Note: the PDK is modified. The flow below ran on ASAP7 with modified .lib files, in which the cells' delays, pin capacitances and power were randomly rescaled. The results are therefore not those of the original ASAP7. The other PDK files (.lef, .gds, wire RC) are unchanged.

==> src/rtl/ppu_timing_ctrl.sv <==
// LCD dot/line timing, mode decode, VRAM/OAM locks, LCDC/STAT/LY/LYC registers and V-Blank/STAT interrupts.
// Define PPU_STAT_BLOCKING_EN to merge the four STAT sources into one line with a single edge detector.
module ppu_timing_ctrl #(
    parameter int PIXELS    = 456,
    parameter int LINES     = 154,
    parameter int VACTIVE   = 144,
    parameter int OAM_DOTS  = 80,
    parameter int XFER_DOTS = 172,
    parameter int DIV       = 8,
    parameter int LINE_W    = 8,
    parameter int DOT_W     = 9
) (
    input  logic              clock,
    input  logic              reset,
    input  logic [15:0]       A,
    input  logic [7:0]        Di,
    output logic [7:0]        Do,
    input  logic              rd_n,
    input  logic              wr_n,
    input  logic              cs,
    input  logic [3:0]        xfer_extra,
    output logic              int_vblank_req,
    input  logic              int_vblank_ack,
    output logic              int_lcdc_req,
    input  logic              int_lcdc_ack,
    output logic              dot_en,
    output logic [LINE_W-1:0] line_count,
    output logic [DOT_W-1:0]  pixel_count,
    output logic [1:0]        mode,
    output logic              oam_lock,
    output logic              vram_lock
);
    localparam int DIV_W = (DIV > 1) ? $clog2(DIV) : 1;

    localparam logic [15:0] ADDR_LCDC = 16'hFF40;
    localparam logic [15:0] ADDR_STAT = 16'hFF41;
    localparam logic [15:0] ADDR_LY   = 16'hFF44;
    localparam logic [15:0] ADDR_LYC  = 16'hFF45;

    typedef enum logic [1:0] {
        MODE_HBLANK = 2'd0,
        MODE_VBLANK = 2'd1,
        MODE_OAM    = 2'd2,
        MODE_XFER   = 2'd3
    } lcd_mode_e;

    logic [7:0]        lcdc_q, lcdc_d;
    logic [3:0]        stat_q, stat_d;      // STAT bits 6:3
    logic [7:0]        lyc_q, lyc_d;
    logic [7:0]        do_q, do_d;
    logic [DIV_W-1:0]  div_q, div_d;
    logic [DOT_W-1:0]  pixel_q, pixel_d;
    logic [LINE_W-1:0] line_q, line_d;
    logic [3:0]        xlen_q, xlen_d;
    logic              vblank_prev_q, vblank_prev_d;
    logic              vblank_req_q, vblank_req_d;
    logic              lcdc_req_q, lcdc_req_d;
`ifdef PPU_STAT_BLOCKING_EN
    logic              stat_prev_q, stat_prev_d;
`else
    logic [3:0]        stat_prev_q, stat_prev_d;
`endif

    logic       rd_en, wr_en, ly_wr;
    logic       lcd_on, lcd_run, dot_tick;
    logic       coincidence, vblank_cond, stat_set;
    logic [3:0] stat_src;
    lcd_mode_e  mode_c;

    assign rd_en    = cs && !rd_n;
    assign wr_en    = cs && !wr_n && rd_n;
    assign ly_wr    = wr_en && (A == ADDR_LY);
    assign lcd_on   = lcdc_q[7];
    // Counters advance only while the LCD was on and stays on; an enabling write starts them next clock.
    assign lcd_run  = lcd_on && lcdc_d[7];
    assign dot_tick = lcd_on && (div_q == DIV_W'(DIV - 1));

    always_comb begin
        mode_c = MODE_HBLANK;
        if (!lcd_on)
            mode_c = MODE_HBLANK;
        else if (int'(line_q) >= VACTIVE)
            mode_c = MODE_VBLANK;
        else if (int'(pixel_q) < OAM_DOTS)
            mode_c = MODE_OAM;
        else if (int'(pixel_q) < OAM_DOTS + XFER_DOTS + int'(xlen_q))
            mode_c = MODE_XFER;
        else
            mode_c = MODE_HBLANK;
    end

    assign coincidence = lcd_on && (int'(line_q) == int'(lyc_q));
    assign vblank_cond = lcd_on && (int'(line_q) == VACTIVE);
    assign stat_src    = {stat_q[3] & coincidence,
                          stat_q[2] & (mode_c == MODE_OAM),
                          stat_q[1] & (mode_c == MODE_VBLANK),
                          stat_q[0] & (mode_c == MODE_HBLANK) & lcd_on};

    // NOTE: every signal gets a default before any branch, so no path leaves it unassigned (no latch).
    always_comb begin
        lcdc_d = lcdc_q;
        stat_d = stat_q;
        lyc_d  = lyc_q;
        if (wr_en) begin
            case (A)
                ADDR_LCDC: lcdc_d = Di;
                ADDR_STAT: stat_d = Di[6:3];
                ADDR_LYC:  lyc_d  = Di;
                default:   ;
            endcase
        end

        do_d = do_q;
        if (rd_en) begin
            case (A)
                ADDR_LCDC: do_d = lcdc_q;
                ADDR_STAT: do_d = {1'b1, stat_q, coincidence, mode_c};
                ADDR_LY:   do_d = 8'(line_q);
                ADDR_LYC:  do_d = lyc_q;
                default:   do_d = 8'hFF;
            endcase
        end
    end

    always_comb begin
        div_d   = div_q;
        pixel_d = pixel_q;
        line_d  = line_q;
        xlen_d  = xlen_q;
        if (!lcd_run) begin
            div_d   = '0;
            pixel_d = '0;
            line_d  = '0;
            xlen_d  = '0;
        end else if (ly_wr) begin
            div_d   = '0;
            pixel_d = '0;
            line_d  = '0;
        end else if (dot_tick) begin
            div_d = '0;
            if (pixel_q == DOT_W'(OAM_DOTS - 1))
                xlen_d = xfer_extra;
            if (pixel_q == DOT_W'(PIXELS - 1)) begin
                pixel_d = '0;
                line_d  = (line_q == LINE_W'(LINES - 1)) ? '0 : line_q + 1'b1;
            end else begin
                pixel_d = pixel_q + 1'b1;
            end
        end else begin
            div_d = div_q + 1'b1;
        end
    end

    always_comb begin
        vblank_prev_d = vblank_cond;
`ifdef PPU_STAT_BLOCKING_EN
        stat_prev_d   = |stat_src;
        stat_set      = (|stat_src) && !stat_prev_q;
`else
        stat_prev_d   = stat_src;
        stat_set      = |(stat_src & ~stat_prev_q);
`endif
        // A new set takes priority over an acknowledge arriving in the same cycle.
        vblank_req_d  = (vblank_cond && !vblank_prev_q) || (vblank_req_q && !int_vblank_ack);
        lcdc_req_d    = stat_set || (lcdc_req_q && !int_lcdc_ack);
    end

    // NOTE: non-blocking assignments so every register samples the pre-edge values of the others.
    always_ff @(posedge clock or posedge reset) begin
        if (reset) begin
            lcdc_q        <= '0;
            stat_q        <= '0;
            lyc_q         <= '0;
            do_q          <= 8'hFF;
            div_q         <= '0;
            pixel_q       <= '0;
            line_q        <= '0;
            xlen_q        <= '0;
            vblank_prev_q <= 1'b0;
            stat_prev_q   <= '0;
            vblank_req_q  <= 1'b0;
            lcdc_req_q    <= 1'b0;
        end else begin
            lcdc_q        <= lcdc_d;
            stat_q        <= stat_d;
            lyc_q         <= lyc_d;
            do_q          <= do_d;
            div_q         <= div_d;
            pixel_q       <= pixel_d;
            line_q        <= line_d;
            xlen_q        <= xlen_d;
            vblank_prev_q <= vblank_prev_d;
            stat_prev_q   <= stat_prev_d;
            vblank_req_q  <= vblank_req_d;
            lcdc_req_q    <= lcdc_req_d;
        end
    end

    assign Do             = do_q;
    assign dot_en         = dot_tick;
    assign line_count     = line_q;
    assign pixel_count    = pixel_q;
    assign mode           = mode_c;
    assign oam_lock       = (mode_c == MODE_OAM) || (mode_c == MODE_XFER);
    assign vram_lock      = (mode_c == MODE_XFER);
    assign int_vblank_req = vblank_req_q;
    assign int_lcdc_req   = lcdc_req_q;

endmodule
==> config.mk <==
export PLATFORM = asap7
export DESIGN_NAME = ppu_timing_ctrl
export DESIGN_NICKNAME = d
export VERILOG_FILES = /design/src/rtl/ppu_timing_ctrl.sv
export SDC_FILE = /design/constraint.sdc
export NUM_CORES = 1
export LEC_CHECK = 0
export BC_NLDM_LIB_FILES = /design/modified/asap7sc7p5t_AO_RVT_FF_nldm_211120.lib /design/modified/asap7sc7p5t_INVBUF_RVT_FF_nldm_220122.lib /design/modified/asap7sc7p5t_OA_RVT_FF_nldm_211120.lib /design/modified/asap7sc7p5t_SIMPLE_RVT_FF_nldm_211120.lib /design/modified/asap7sc7p5t_SEQ_RVT_FF_nldm_220123.lib
export BUFFER_PORTS_ARGS = -buffer_cell BUFx4_ASAP7_75t_R
export CORE_UTILIZATION = 40
export CORNER = BC
export CTS_CLUSTER_SIZE = 24
export DETAILED_ROUTE_END_ITERATION = 10
export PLACE_DENSITY = 0.73
export SLEW_MARGIN = 20
export SYNTH_ARGS = -nofsm -noshare
export SYNTH_HDL_FRONTEND = slang
export SYNTH_SLANG_ARGS = --single-unit
==> constraint.sdc <==
# times in ps, capacitances in fF
create_clock -name clock -period 370 [get_ports clock]
set_input_delay 55.5 -clock clock [delete_from_list [all_inputs] [get_ports clock]]
set_output_delay 55.5 -clock clock [all_outputs]
set_load 0.5 [all_outputs]
==> asap7_excerpts/config.mk <==
# Excerpt of asap7/config.mk
# A value set with ?= is a default, which the design's own settings replace.
export DONT_USE_CELLS          = *x1p*_ASAP7* *xp*_ASAP7*
export DONT_USE_CELLS          += SDF* ICG*
export PLACE_DENSITY ?= 0.60
export MIN_ROUTING_LAYER       ?= M2
export MIN_CLK_ROUTING_LAYER   ?= M4
export MAX_ROUTING_LAYER       ?= M7
==> asap7_excerpts/tech.lef <==
# Excerpt of asap7/lef/asap7_tech_1x_201209.lef
LAYER M1
  TYPE ROUTING ;
  DIRECTION VERTICAL ;
  PITCH 0.036 ;
  WIDTH 0.018 ;
END M1
LAYER M2
  TYPE ROUTING ;
  DIRECTION HORIZONTAL ;
  WIDTH 0.018 ;
  PITCH 0.045 0.036 ;
END M2
LAYER M3
  TYPE ROUTING ;
  DIRECTION VERTICAL ;
  PITCH 0.036 ;
  WIDTH 0.018 ;
END M3
LAYER M4
  TYPE ROUTING ;
  DIRECTION HORIZONTAL ;
  PITCH 0.048 ;
  WIDTH 0.024 ;
END M4
LAYER M5
  TYPE ROUTING ;
  DIRECTION VERTICAL ;
  PITCH 0.048 ;
  WIDTH 0.024 ;
END M5
LAYER M6
  TYPE ROUTING ;
  DIRECTION HORIZONTAL ;
  PITCH 0.064 ;
  WIDTH 0.032 ;
END M6
LAYER M7
  TYPE ROUTING ;
  DIRECTION VERTICAL ;
  PITCH 0.064 ;
  WIDTH 0.032 ;
  TYPE ROUTING ;
  DIRECTION VERTICAL ;
END M7
# Excerpt of asap7/lef/asap7sc7p5t_28_R_1x_220121a.lef
SITE asap7sc7p5t
  CLASS CORE ;
  SIZE 0.054 BY 0.270 ;
END asap7sc7p5t
==> asap7_excerpts/setRC.tcl <==
# Excerpt of asap7/setRC.tcl
# kohm/um and fF/um, for estimates until the routed wires are extracted.
set_layer_rc -layer M2 -resistance 4.62311E-02 -capacitance 1.84542E-01
set_layer_rc -layer M3 -resistance 3.63251E-02 -capacitance 1.53955E-01
set_layer_rc -layer M4 -resistance 2.03083E-02 -capacitance 1.89434E-01
set_layer_rc -layer M5 -resistance 1.93005E-02 -capacitance 1.71593E-01
set_layer_rc -layer M6 -resistance 1.18619E-02 -capacitance 1.76146E-01
set_layer_rc -layer M7 -resistance 1.25311E-02 -capacitance 1.47030E-01
set_wire_rc -signal -resistance 3.23151E-02 -capacitance 1.73323E-01
set_wire_rc -clock -resistance 5.13971E-02 -capacitance 1.44549E-01
==> asap7_excerpts/modified/cells.lib <==
/* Modified .lib (not the original ASAP7 values) */
/* An excerpt, not the whole library; the values are the modified ones that the flow read. Cells:
   for some kinds of gate, the type with the most total area after synthesis. Some cells of the
   worst setup path after layout are included. Some of that path's arcs have their delay table, with
   only the index points near the path's slews and loads. Where several tables fit an arc's edges,
   the slowest sets its delay; tables that set no delay on this path are left out. Further tables
   are examples, with their first few index points only. All files have the units and conditions of
   the first. Other cells, attributes and tables are omitted. */
/* /design/modified/asap7sc7p5t_AO_RVT_FF_nldm_211120.lib (modified) */
library (asap7sc7p5t_AO_RVT_FF_nldm_211120) {
  delay_model : table_lookup;
  capacitive_load_unit (1,ff);
  leakage_power_unit : "1pW";
  time_unit : "1ps";
  voltage_unit : "1V";
  input_threshold_pct_fall : 50;
  input_threshold_pct_rise : 50;
  nom_voltage : 0.77;
  output_threshold_pct_fall : 50;
  output_threshold_pct_rise : 50;
  slew_lower_threshold_pct_fall : 10;
  slew_lower_threshold_pct_rise : 10;
  slew_upper_threshold_pct_fall : 90;
  slew_upper_threshold_pct_rise : 90;
  lu_table_template (delay_template_7x7_x1) {
    variable_1 : input_net_transition;
    variable_2 : total_output_net_capacitance;
  }
  cell (AO21x1_ASAP7_75t_R) {
    area : 0.08748;
    leakage_power () {
      value : 59.0509;
    }
    pin (Y) {
      direction : output;
      function : "(A1 * A2) + (B)";
      timing () {
        related_pin : "A1";
        timing_sense : positive_unate;
        timing_type : combinational;
        cell_rise (delay_template_7x7_x1) {
          index_1 ("5, 10");
          index_2 ("0.72, 1.44");
          values ( \
            "12.7977, 15.1586", \
            "13.709, 16.0737" \
          );
        }
      }
    }
    pin (A1) {
      direction : input;
      capacitance : 0.613808;
    }
    pin (A2) {
      direction : input;
      capacitance : 0.627831;
    }
    pin (B) {
      direction : input;
      capacitance : 0.628118;
    }
  }
}
/* /design/modified/asap7sc7p5t_INVBUF_RVT_FF_nldm_220122.lib (modified) */
library (asap7sc7p5t_INVBUF_RVT_FF_nldm_211120) {
  lu_table_template (delay_template_7x7_x1) {
    variable_1 : input_net_transition;
    variable_2 : total_output_net_capacitance;
  }
  cell (BUFx2_ASAP7_75t_R) {
    area : 0.0729;
    leakage_power () {
      value : 96.5462;
    }
    pin (Y) {
      direction : output;
      function : "A";
    }
    pin (A) {
      direction : input;
      capacitance : 0.732843;
    }
  }
  cell (BUFx3_ASAP7_75t_R) {
    area : 0.08748;
    pin (Y) {
      direction : output;
      function : "A";
      timing () {
        related_pin : "A";
        timing_sense : positive_unate;
        timing_type : combinational;
        cell_fall (delay_template_7x7_x1) {
          index_1 ("5, 10, 20, 40");
          index_2 ("1.44, 2.88");
          values ( \
            "14.2451, 16.1293", \
            "16.1334, 18.0189", \
            "19.742, 21.6231", \
            "25.1046, 27.1364" \
          );
        }
      }
    }
    pin (A) {
      direction : input;
      capacitance : 0.880762;
    }
  }
  cell (INVx1_ASAP7_75t_R) {
    area : 0.04374;
    leakage_power () {
      value : 17.6127;
    }
    pin (Y) {
      direction : output;
      function : "!A";
      timing () {
        related_pin : "A";
        timing_sense : negative_unate;
        timing_type : combinational;
        cell_rise (delay_template_7x7_x1) {
          index_1 ("5, 10, 20");
          index_2 ("0.72, 1.44");
          values ( \
            "5.71435, 7.88715", \
            "7.34051, 9.73738", \
            "9.64184, 12.8256" \
          );
        }
      }
    }
    pin (A) {
      direction : input;
      capacitance : 0.670042;
    }
  }
}
/* /design/modified/asap7sc7p5t_OA_RVT_FF_nldm_211120.lib (modified) */
library (asap7sc7p5t_OA_RVT_FF_nldm_211120) {
  lu_table_template (delay_template_7x7_x1) {
    variable_1 : input_net_transition;
    variable_2 : total_output_net_capacitance;
  }
  power_lut_template (power_template_7x7_x1) {
    variable_1 : input_transition_time;
    variable_2 : total_output_net_capacitance;
  }
  cell (OA21x2_ASAP7_75t_R) {
    area : 0.10206;
    leakage_power () {
      value : 71.0358;
    }
    pin (Y) {
      direction : output;
      function : "(A1 * B) + (A2 * B)";
      internal_power () {
        related_pin : "B";
        when : "(!A1 * A2)";
        rise_power (power_template_7x7_x1) {
          index_1 ("5, 10, 20");
          index_2 ("1.44, 2.88");
          values ( \
            "0.325017, 0.340058", \
            "0.316185, 0.330228", \
            "0.309066, 0.319115" \
          );
        }
      }
    }
    pin (A1) {
      direction : input;
      capacitance : 0.711111;
    }
    pin (A2) {
      direction : input;
      capacitance : 0.745763;
    }
    pin (B) {
      direction : input;
      capacitance : 0.731769;
    }
  }
  cell (OA221x2_ASAP7_75t_R) {
    area : 0.23328;
    pin (Y) {
      direction : output;
      function : "(A1 * B1 * C) + (A1 * B2 * C) + (A2 * B1 * C) + (A2 * B2 * C)";
      timing () {
        related_pin : "A1";
        timing_sense : positive_unate;
        timing_type : combinational;
        when : "(!A2 * B1 * B2 * C)";
        cell_fall (delay_template_7x7_x1) {
          index_1 ("10, 20");
          index_2 ("2.88, 5.76");
          values ( \
            "32.9666, 37.8879", \
            "35.397, 40.3237" \
          );
        }
      }
    }
    pin (A1) {
      direction : input;
      capacitance : 1.10606;
    }
    pin (A2) {
      direction : input;
      capacitance : 1.17876;
    }
    pin (B1) {
      direction : input;
      capacitance : 1.08413;
    }
    pin (B2) {
      direction : input;
      capacitance : 1.16033;
    }
    pin (C) {
      direction : input;
      capacitance : 1.13344;
    }
  }
  cell (OA31x2_ASAP7_75t_R) {
    area : 0.2187;
    pin (Y) {
      direction : output;
      function : "(A1 * B1) + (A2 * B1) + (A3 * B1)";
      timing () {
        related_pin : "A1";
        timing_sense : positive_unate;
        timing_type : combinational;
        cell_fall (delay_template_7x7_x1) {
          index_1 ("5, 10");
          index_2 ("1.44, 2.88");
          values ( \
            "18.7988, 21.5561", \
            "19.806, 22.5554" \
          );
        }
      }
    }
    pin (A1) {
      direction : input;
      capacitance : 1.12339;
    }
    pin (A2) {
      direction : input;
      capacitance : 1.12834;
    }
    pin (A3) {
      direction : input;
      capacitance : 1.33249;
    }
    pin (B1) {
      direction : input;
      capacitance : 0.639589;
    }
  }
}
/* /design/modified/asap7sc7p5t_SIMPLE_RVT_FF_nldm_211120.lib (modified) */
library (asap7sc7p5t_SIMPLE_RVT_FF_nldm_250407) {
  lu_table_template (delay_template_7x7) {
    variable_1 : input_net_transition;
    variable_2 : total_output_net_capacitance;
  }
  power_lut_template (power_template_7x7) {
    variable_1 : input_transition_time;
    variable_2 : total_output_net_capacitance;
  }
  cell (AND2x2_ASAP7_75t_R) {
    area : 0.08748;
    cell_leakage_power : 76.7672;
    leakage_power () {
      value : 76.7672;
    }
    pin (Y) {
      direction : output;
      function : "(A * B)";
    }
    pin (A) {
      direction : input;
      capacitance : 0.593803;
    }
    pin (B) {
      direction : input;
      capacitance : 0.605862;
    }
  }
  cell (AND2x4_ASAP7_75t_R) {
    area : 0.1458;
    pin (Y) {
      direction : output;
      function : "(A * B)";
      timing () {
        related_pin : "A";
        timing_sense : positive_unate;
        timing_type : combinational;
        cell_fall (delay_template_7x7) {
          index_1 ("10, 20");
          index_2 ("2.88, 5.76");
          values ( \
            "24.7541, 28.2131", \
            "29.8742, 33.3304" \
          );
        }
      }
    }
    pin (A) {
      direction : input;
      capacitance : 1.1847;
    }
    pin (B) {
      direction : input;
      capacitance : 1.14166;
    }
  }
  cell (AND3x1_ASAP7_75t_R) {
    area : 0.08748;
    pin (Y) {
      direction : output;
      function : "(A * B * C)";
      timing () {
        related_pin : "B";
        timing_sense : positive_unate;
        timing_type : combinational;
        cell_fall (delay_template_7x7) {
          index_1 ("10, 20");
          index_2 ("0.72, 1.44, 2.88");
          values ( \
            "19.3668, 22.3549, 27.7986", \
            "23.5044, 26.5668, 32.0765" \
          );
        }
      }
    }
    pin (A) {
      direction : input;
      capacitance : 0.685988;
    }
    pin (B) {
      direction : input;
      capacitance : 0.643069;
    }
    pin (C) {
      direction : input;
      capacitance : 0.677688;
    }
  }
  cell (NAND2x1_ASAP7_75t_R) {
    area : 0.08748;
    cell_leakage_power : 73.0228;
    leakage_power () {
      value : 73.0228;
    }
    pin (Y) {
      direction : output;
      function : "(!A) + (!B)";
      timing () {
        related_pin : "A";
        timing_sense : negative_unate;
        timing_type : combinational;
        cell_rise (delay_template_7x7) {
          index_1 ("5, 10");
          index_2 ("0.72, 1.44");
          values ( \
            "11.6324, 14.6358", \
            "14.091, 17.1123" \
          );
        }
      }
      internal_power () {
        related_pin : "B";
        rise_power (power_template_7x7) {
          index_1 ("5, 10, 20");
          index_2 ("0.72, 1.44, 2.88");
          values ( \
            "0.380718, 0.416248, 0.448757", \
            "0.347238, 0.378063, 0.413918", \
            "0.335401, 0.353842, 0.378582" \
          );
        }
      }
    }
    pin (A) {
      direction : input;
      capacitance : 1.02503;
    }
    pin (B) {
      direction : input;
      capacitance : 1.02652;
    }
  }
  cell (NOR2x1_ASAP7_75t_R) {
    area : 0.08748;
    cell_leakage_power : 36.6983;
    leakage_power () {
      value : 36.6983;
    }
    pin (Y) {
      direction : output;
      function : "(!A * !B)";
      timing () {
        related_pin : "A";
        timing_sense : negative_unate;
        timing_type : combinational;
        cell_rise (delay_template_7x7) {
          index_1 ("5, 10");
          index_2 ("0.72, 1.44, 2.88");
          values ( \
            "9.06105, 11.5838, 16.518", \
            "10.6886, 13.2919, 18.2507" \
          );
        }
      }
    }
    pin (A) {
      direction : input;
      capacitance : 1.5579;
    }
    pin (B) {
      direction : input;
      capacitance : 1.57899;
    }
  }
  cell (OR2x2_ASAP7_75t_R) {
    area : 0.08748;
    pin (Y) {
      direction : output;
      function : "(A) + (B)";
      timing () {
        related_pin : "B";
        timing_sense : positive_unate;
        timing_type : combinational;
        cell_fall (delay_template_7x7) {
          index_1 ("10, 20, 40");
          index_2 ("1.44, 2.88");
          values ( \
            "21.9675, 25.0075", \
            "25.7237, 28.7467", \
            "31.4412, 34.5744" \
          );
        }
      }
    }
    pin (A) {
      direction : input;
      capacitance : 0.734872;
    }
    pin (B) {
      direction : input;
      capacitance : 0.732214;
    }
  }
  cell (OR3x1_ASAP7_75t_R) {
    area : 0.08748;
    cell_leakage_power : 42.2279;
    leakage_power () {
      value : 42.2279;
    }
    pin (Y) {
      direction : output;
      function : "(A) + (B) + (C)";
    }
    pin (A) {
      direction : input;
      capacitance : 0.83673;
    }
    pin (B) {
      direction : input;
      capacitance : 0.784879;
    }
    pin (C) {
      direction : input;
      capacitance : 0.827223;
    }
  }
  cell (TIEHIx1_ASAP7_75t_R) {
    area : 0.04374;
    cell_leakage_power : 0.873494;
    leakage_power () {
      value : 0.873494;
    }
    pin (H) {
      direction : output;
      function : "1";
    }
  }
  cell (XOR2x2_ASAP7_75t_R) {
    area : 0.16038;
    cell_leakage_power : 160.874;
    leakage_power () {
      value : 160.874;
    }
    pin (Y) {
      direction : output;
      function : "(A * !B) + (!A * B)";
      timing () {
        related_pin : "A";
        timing_sense : non_unate;
        timing_type : combinational;
        cell_rise (delay_template_7x7) {
          index_1 ("5, 10, 20");
          index_2 ("1.44, 2.88, 5.76");
          values ( \
            "22.7668, 25.3148, 29.6522", \
            "24.2129, 26.765, 31.1016", \
            "26.7281, 29.2823, 33.6216" \
          );
        }
      }
    }
    pin (A) {
      direction : input;
      capacitance : 1.18503;
    }
    pin (B) {
      direction : input;
      capacitance : 1.28727;
    }
  }
}
/* /design/modified/asap7sc7p5t_SEQ_RVT_FF_nldm_220123.lib (modified) */
library (asap7sc7p5t_SEQ_RVT_FF_nldm_220123) {
  lu_table_template (delay_template_7x7) {
    variable_1 : input_net_transition;
    variable_2 : total_output_net_capacitance;
  }
  power_lut_template (passive_power_template_7x1) {
    variable_1 : input_transition_time;
  }
  cell (DFFASRHQNx1_ASAP7_75t_R) {
    area : 0.37908;
    leakage_power () {
      value : 196.391;
    }
    pin (QN) {
      direction : output;
      function : "IQN";
      timing () {
        related_pin : "CLK";
        timing_sense : non_unate;
        timing_type : rising_edge;
        cell_fall (delay_template_7x7) {
          index_1 ("10, 20");
          index_2 ("1.44, 2.88, 5.76");
          values ( \
            "54.1515, 62.2999, 74.7231", \
            "57.7583, 65.9178, 78.3417" \
          );
        }
      }
    }
    pin (CLK) {
      direction : input;
      capacitance : 0.598751;
      internal_power () {
        when : "(!D * !RESETN * !SETN * !QN)";
        rise_power (passive_power_template_7x1) {
          index_1 ("5, 10");
          values ( \
            "0.331155, 0.326363" \
          );
        }
      }
    }
    pin (D) {
      direction : input;
      capacitance : 0.741881;
    }
    pin (RESETN) {
      direction : input;
      capacitance : 0.955462;
    }
    pin (SETN) {
      direction : input;
      capacitance : 1.38571;
    }
    ff (IQN,IQNN) {
      clear : "!SETN";
      clocked_on : "CLK";
      next_state : "!D";
      preset : "!RESETN";
    }
  }
}
The following results are with the modified .lib, not the original.
# Yosys cells after proc, flatten, opt, wreduce, memory -nomap -nowiden
# Cells that the tools add are included.
# op_classes
n_shift,0
n_bitwise,7
div,0
mux,23
add_sub_neg,4
order_cmp,3
multipliers,0
reduce_logical,26
n_eq_ne,18
# op_table
operator,n
"equality test 16 bit, second input constant",4
2-to-1 mux 8 bit,7
2-to-1 mux 9 bit,4
one-hot mux 8 bit (4 select lines),1
"equality test 8 bit, second input constant",2
2-to-1 mux 4 bit,4
logical AND 1 bit,11
"adder 8 x 4 -> 9 bit, first input constant",1
"adder 9 x 1 -> 9 bit, second input constant",1
"equality test 9 x 7 -> 1 bit, second input constant",1
"equality test 9 bit, second input constant",1
"less-than comparator 9 x 7 -> 1 bit, second input constant",1
less-than comparator 9 bit,1
2-to-1 mux 3 bit,3
"adder 8 x 1 -> 8 bit, second input constant",1
equality test 8 bit,1
"greater-or-equal comparator 8 bit, second input constant",1
2-to-1 mux 2 bit,4
AND reduction 2 bit,4
AND 1 bit,5
zero test 1 bit,5
AND 4 bit,1
"equality test 2 bit, second input constant",2
"inequality test 2 bit, second input constant",2
11 further kinds,13
# totals
regBits,59
elab_cells,94
ram_bits,0
n_memories,0
latch_bits,0
romBits,0
inputBits,35

# Logic depth before layout (Yosys ltp)
# depth
depth_word,12
mapped_depth,9

# Worst setup path after synthesis
# Ideal clock, no wire load.
# synth_timing
path_type,reg2reg
from,register lcdc_q[7]
to,register line_q[4] (netlist: line_count[4])
path_slack_ps,27.4
path_buffers,0
synth_period_minus_slack_ps,342.6
arrival_time_ps,334.6
setup_time_ps,8.0
stages_incl_launch_ff,8
cell_sequence,DFFASRHQNx1 -> OR4x2 -> OR4x1 -> NOR2x1 -> NOR3x2 -> OR2x2 -> OR3x1 -> OA211x2
# synth_between
elab_chain_len,5
word_cells_on_any_way,8
# synth_lines
element,line,rtl
start: declaration,47,"logic [7:0] lcdc_q, lcdc_d;"
start signal: assignment,184,lcdc_q <= lcdc_d;
2-to-1 mux 8 bit,105,case (A)
2-to-1 mux 8 bit,104,if (wr_en) begin
logical AND 1 bit,75,assign lcd_run = lcd_on && lcdc_d[7];
inequality test 3 x 2 -> 1 bit (no source line) or inequality test 3 bit (tied branches),--,
AND reduction 2 bit (no source line),--,
end signal: assignment,190,line_q <= line_d;
end: declaration,53,"logic [LINE_W-1:0] line_q, line_d;"
# Parallel ways exist; a longest one is shown, timed or not.
# A chain may end at the register's enable or synchronous reset.

# Worst setup path after layout
# layout_timing
from,register pixel_q[1] (netlist: pixel_count[1])
to,output port vram_lock
# layout_between
elab_chain_len,6
word_cells_on_any_way,7
# layout_lines
element,line,rtl
start: declaration,52,"logic [DOT_W-1:0] pixel_q, pixel_d;"
start signal: assignment,189,pixel_q <= pixel_d;
less-than comparator 9 bit,86,else if (int'(pixel_q) < OAM_DOTS + XFER_DOTS + int'(xlen_q))
2-to-1 mux 2 bit,86,
2-to-1 mux 2 bit (*),84,else if (int'(pixel_q) < OAM_DOTS)
2-to-1 mux 2 bit (*),82,else if (int'(line_q) >= VACTIVE)
2-to-1 mux 2 bit (*),80,if (!lcd_on)
equality test 2 bit (*),205,assign vram_lock = (mode_c == MODE_XFER);
end: declaration,31,output logic vram_lock
# Mark *: on every way between the ends. The rest lies on a longest branch, timed or not.

# Use of the excerpt's cells after synthesis
# synth_cells_by_type
cell,n,area_um2
DFFASRHQNx1,59,22.366
NAND2x1,34,2.974
OA21x2,28,2.858
INVx1,51,2.231
AO21x1,24,2.100
AND2x2,22,1.925
XOR2x2,9,1.443
AND3x1,16,1.400
OR3x1,15,1.312
BUFx2,13,0.948
NOR2x1,9,0.787
OR2x2,7,0.612
OA31x2,2,0.437
OA221x2,1,0.233
BUFx3,1,0.087
TIEHIx1,1,0.044
other types (23),88,11.227
total,380,52.984

# Worst setup path after layout, arc by arc
# With extracted wires. A load is pins plus wire; the timer also models wire resistance, so a delay can differ from the table's value at that load.
# layout_launch
path_type,reg2out
launch_clk_at_ps,56.4
# layout_path_arcs
cell,arc,edges,input_wire_delay_ps,input_slew_ps,fanout,load_cap_fF,cell_delay_ps
DFFASRHQNx1,CLK->QN,rise->fall,0.0,19.1,5,3.70,69.0
AND2x2,B->Y,fall->fall,0.3,41.0,2,1.80,37.7
BUFx3,A->Y,fall->fall,0.1,14.3,1,1.31,17.5
OA31x2,A1->Y,fall->fall,0.1,6.8,2,2.11,20.3
OR2x2,B->Y,fall->fall,0.3,12.7,2,1.61,23.3
AND3x1,B->Y,fall->fall,0.1,10.6,1,1.34,22.1
OA221x2,A1->Y,fall->fall,0.1,14.7,3,3.38,34.8
AND2x4,A->Y,fall->fall,0.4,16.8,1,1.78,26.9
BUFx6f,A->Y,fall->fall,0.2,9.2,1,0.86,14.0
# layout_path_end
arrival_time_ps,323.5
required_ps,314.5
path_slack_ps,-9.0

The following results are with the modified .lib, not the original.
==> metrics.txt <==
status complete, but fails checks; failing checks setup timing; PortBufs 66; final setup vio count 2; worst slew pin tran 215.0 ps; Die Span X 13.51 microns; Startpoint Class flip-flop; reg-to-reg startpoint lcdc_q[7]$_DFF_PP0_; Non-Filler Instances 625; cts hold-fix bufs 0; Iteration-0 DRC Markers 89; die height about 14 microns; CTS Buffer Depth 2; pre-CTS setup slack about 10 ps; gpl congestion around 0.57; clock skew between 3 and 4 ps; Site Rows 42; I/O pins between 60 and 70; synth unique cells 39; grt ovf 0; Syn Area/Cell between 0.1 and 0.15 sq um; worst path bufs/invs 2; fmax ~2600 MHz; slew margin rel. around a third; core box area between 100 and 150 sq um; Crit. Startpoint pixel_count[1]$_DFFE_PP0P_; RSZ-0062 raised after global routing yes; Initial DRT Pass Iterations 4; top post-synthesis cells by area DFFASRHQNx1, NAND2x1, OA21x2; Reg2Reg Setup Slack between 20 and 30 ps; most frequent cells in the layout BUFx4, DFFASRHQNx1, TIEHIx1, INVx1, BUFx3; share of the synthesized area in the top cell type between 40% and 50%; Critical Path Sink vram_lock; Die ar. around 180 sq um; Critical Path, Cell by Cell AND2x2 -> BUFx3 -> OA31x2 -> OR2x2 -> AND3x1 -> OA221x2 -> AND2x4 -> BUFx6f; vias per cell between 6 and 7; fin. max-slew vios 0; slowest cell delay on critical path 69 ps; worst hold path type input port to flip-flop; max-cap violations 0; crit path capture type output port; routed wire length roughly 1.1 mm; antenna viol nets, final 0; share of layout cells above drive strength 1 ~42%; dpl hpwl ~900 microns; worst-skew pair later-pin latency roughly 58 ps; synthesis-to-finish area growth 30.05%; GR Util All Layers between 8 and 9%; routing usage on M3 approximately 15%; Final period util 102.4%; routed length per instance about 1.8 microns; Crit Path Max Fanout 5; CP Depth 8; CTS tree built; most common cell after layout, fill and taps aside BUFx4; TritonCTS Buffers 9; Root Buffer BUFx4; Remaining DRCs 0; global-route wire length before repair ~1.9 mm; required time worst endpoint roughly 310 ps; reg2reg end line_count[4]$_DFFE_PP0P_; Max VDD drop 3208 uV; Cells after DPL between 500 and 600; Reg clk slew, reported paths ~21 ps; Util after Layout 53.08%; largest net degree at the start of global routing 47; initial cell density of the core between 40% and 50%; ANT cells 0; cell count after synthesis 380; Power Density approximately 7500 nW/um^2; H-tree depth 3; M4 Use GR about 2.8%; cell taking the most area after synthesis DFFASRHQNx1; Seq/Total Area, Yosys approximately 42%; CTS sink count approximately 60; Most Crowded Layer GR M2; Leakage Power about 40 nW; via count of the first global-routing pass 3855; M2 usage in global routing a little under a fifth; CP Class flip-flop to output port; fin crit period 379.0 ps; endpoints failing hold 0; CP top delay family simple AND/OR/NAND/NOR gates; Yosys reg bits slightly below 60; mapped cell area between 50 and 60 sq um; final-stage net count about 570; Worst Slack Setup Final -8.981 ps; Yosys Warn Count 1; slowest stage cell, crit path DFFASRHQNx1; Arr. time, crit path approximately 320 ps; DR vias 4065; depth of the most critical reg-to-reg path 8
[stage by stage]
step | instance area (sq um) | total power, mW | hold WS [ps] | setup TNS, ps
2_1_floorplan | 55.52 | 0.2848 | 46.99 | 0
3_3_place_gp | 65.29 | 0.3179 | 47.71 | 0
3_5_place_dp | 65.29 | 0.3189 | 48.87 | 0
4_1_cts | 68.37 | 0.5197 | 15.48 | -22.90
5_1_grt | 68.91 | 0.5334 | 13.64 | -32.53
6_report | 68.91 | 0.5170 | 16.13 | -13.69
[synth_stat cells (all sizes together)]
cell type and number:
XOR2 9, NAND2 34, NOR2 9, OAI21 5
AND3 16, AO221 1, AO21 24, XNOR2 6
AOI22 1, OA31 2, AO32 1, OR4 9
OR3 15, AOI211 1, OA221 1, OAI22 1
AND2 22, OR2 7, DFFASRHQN 59, INV 52
AO31 3, OA21 28, NOR3 2, TIEHI 1
AO222 1, AND5 6, OA211 21, BUF 15
OA22 1, AO22 4, AND4 6, AOI21 13
OR5 4
[repair_timing]
action	4_1_cts	5_1_grt
gates resized for setup	7	1
setup buffers	10	6
endpoints found under the setup margin	4	4
pin swaps	5	5
[flip-flops by register name, summed over array words and instances, names as in the netlist]
name	count
pixel_count	9
Do	8
lcdc_q	8
line_count	8
lyc_q	8
stat_prev_q	4
stat_q	4
xlen_q	4
div_q	3
int_lcdc_req	1
int_vblank_req	1
vblank_prev_q	1
[where the power goes]
group / internal [mW] / switching, mW
combinational: 0.0568 / 0.0618
clock: 0.0905 / 0.104
sequential: 0.194 / 0.00964
total: 0.341 / 0.176
[cell type report]
cell class / instances / area [sq um]
fillers: 701 / 60.92
clock buffers: 13 / 1.677
inverters: 52 / 2.391
well taps: 84 / 2.449
flip-flops and latches: 59 / 22.37
repair buffers: 102 / 10.00
tie cells: 59 / 2.581
clock inverters: 3 / 0.2624
multi-input cells: 253 / 27.18
[cells by family (layout without fill, tap and decap cells)]
logic type             Yosys count  in the layout  share of synthesized area, %
other                            1             59                       0.08255
flip-flops                      59             59                         42.21
AND/OR/NAND/NOR                130            130                         23.00
AO/OA/AOI/OAI                  108            108                         23.50
XOR/XNOR                        15             15                         4.540
buffers and inverters           67            170                         6.659
[metal layers]
layer	wire, microns	up-vias
M7	0	-
M6	0	0
M5	42	0
M4	124	42
M3	539	248
M2	440	2204
M1	-	1571
[worst min path at each step]
| stage | to | from | cells after the start |
|---|---|---|---|
| final | lcdc_q[2]$_DFFE_PP0P_ | Di[2] | 2 |
| after CTS | lyc_q[2]$_DFFE_PP0P_ | Di[2] | 2 |
| after floorplan | int_vblank_req$_DFF_PP0_ | vblank_prev_q$_DFF_PP0_ | 1 |
| after global routing | lcdc_q[1]$_DFFE_PP0P_ | Di[1] | 2 |
| after detailed placement | int_vblank_req$_DFF_PP0_ | vblank_prev_q$_DFF_PP0_ | 1 |
| after global placement | int_vblank_req$_DFF_PP0_ | vblank_prev_q$_DFF_PP0_ | 1 |
(Power assumes the default switching activity.)
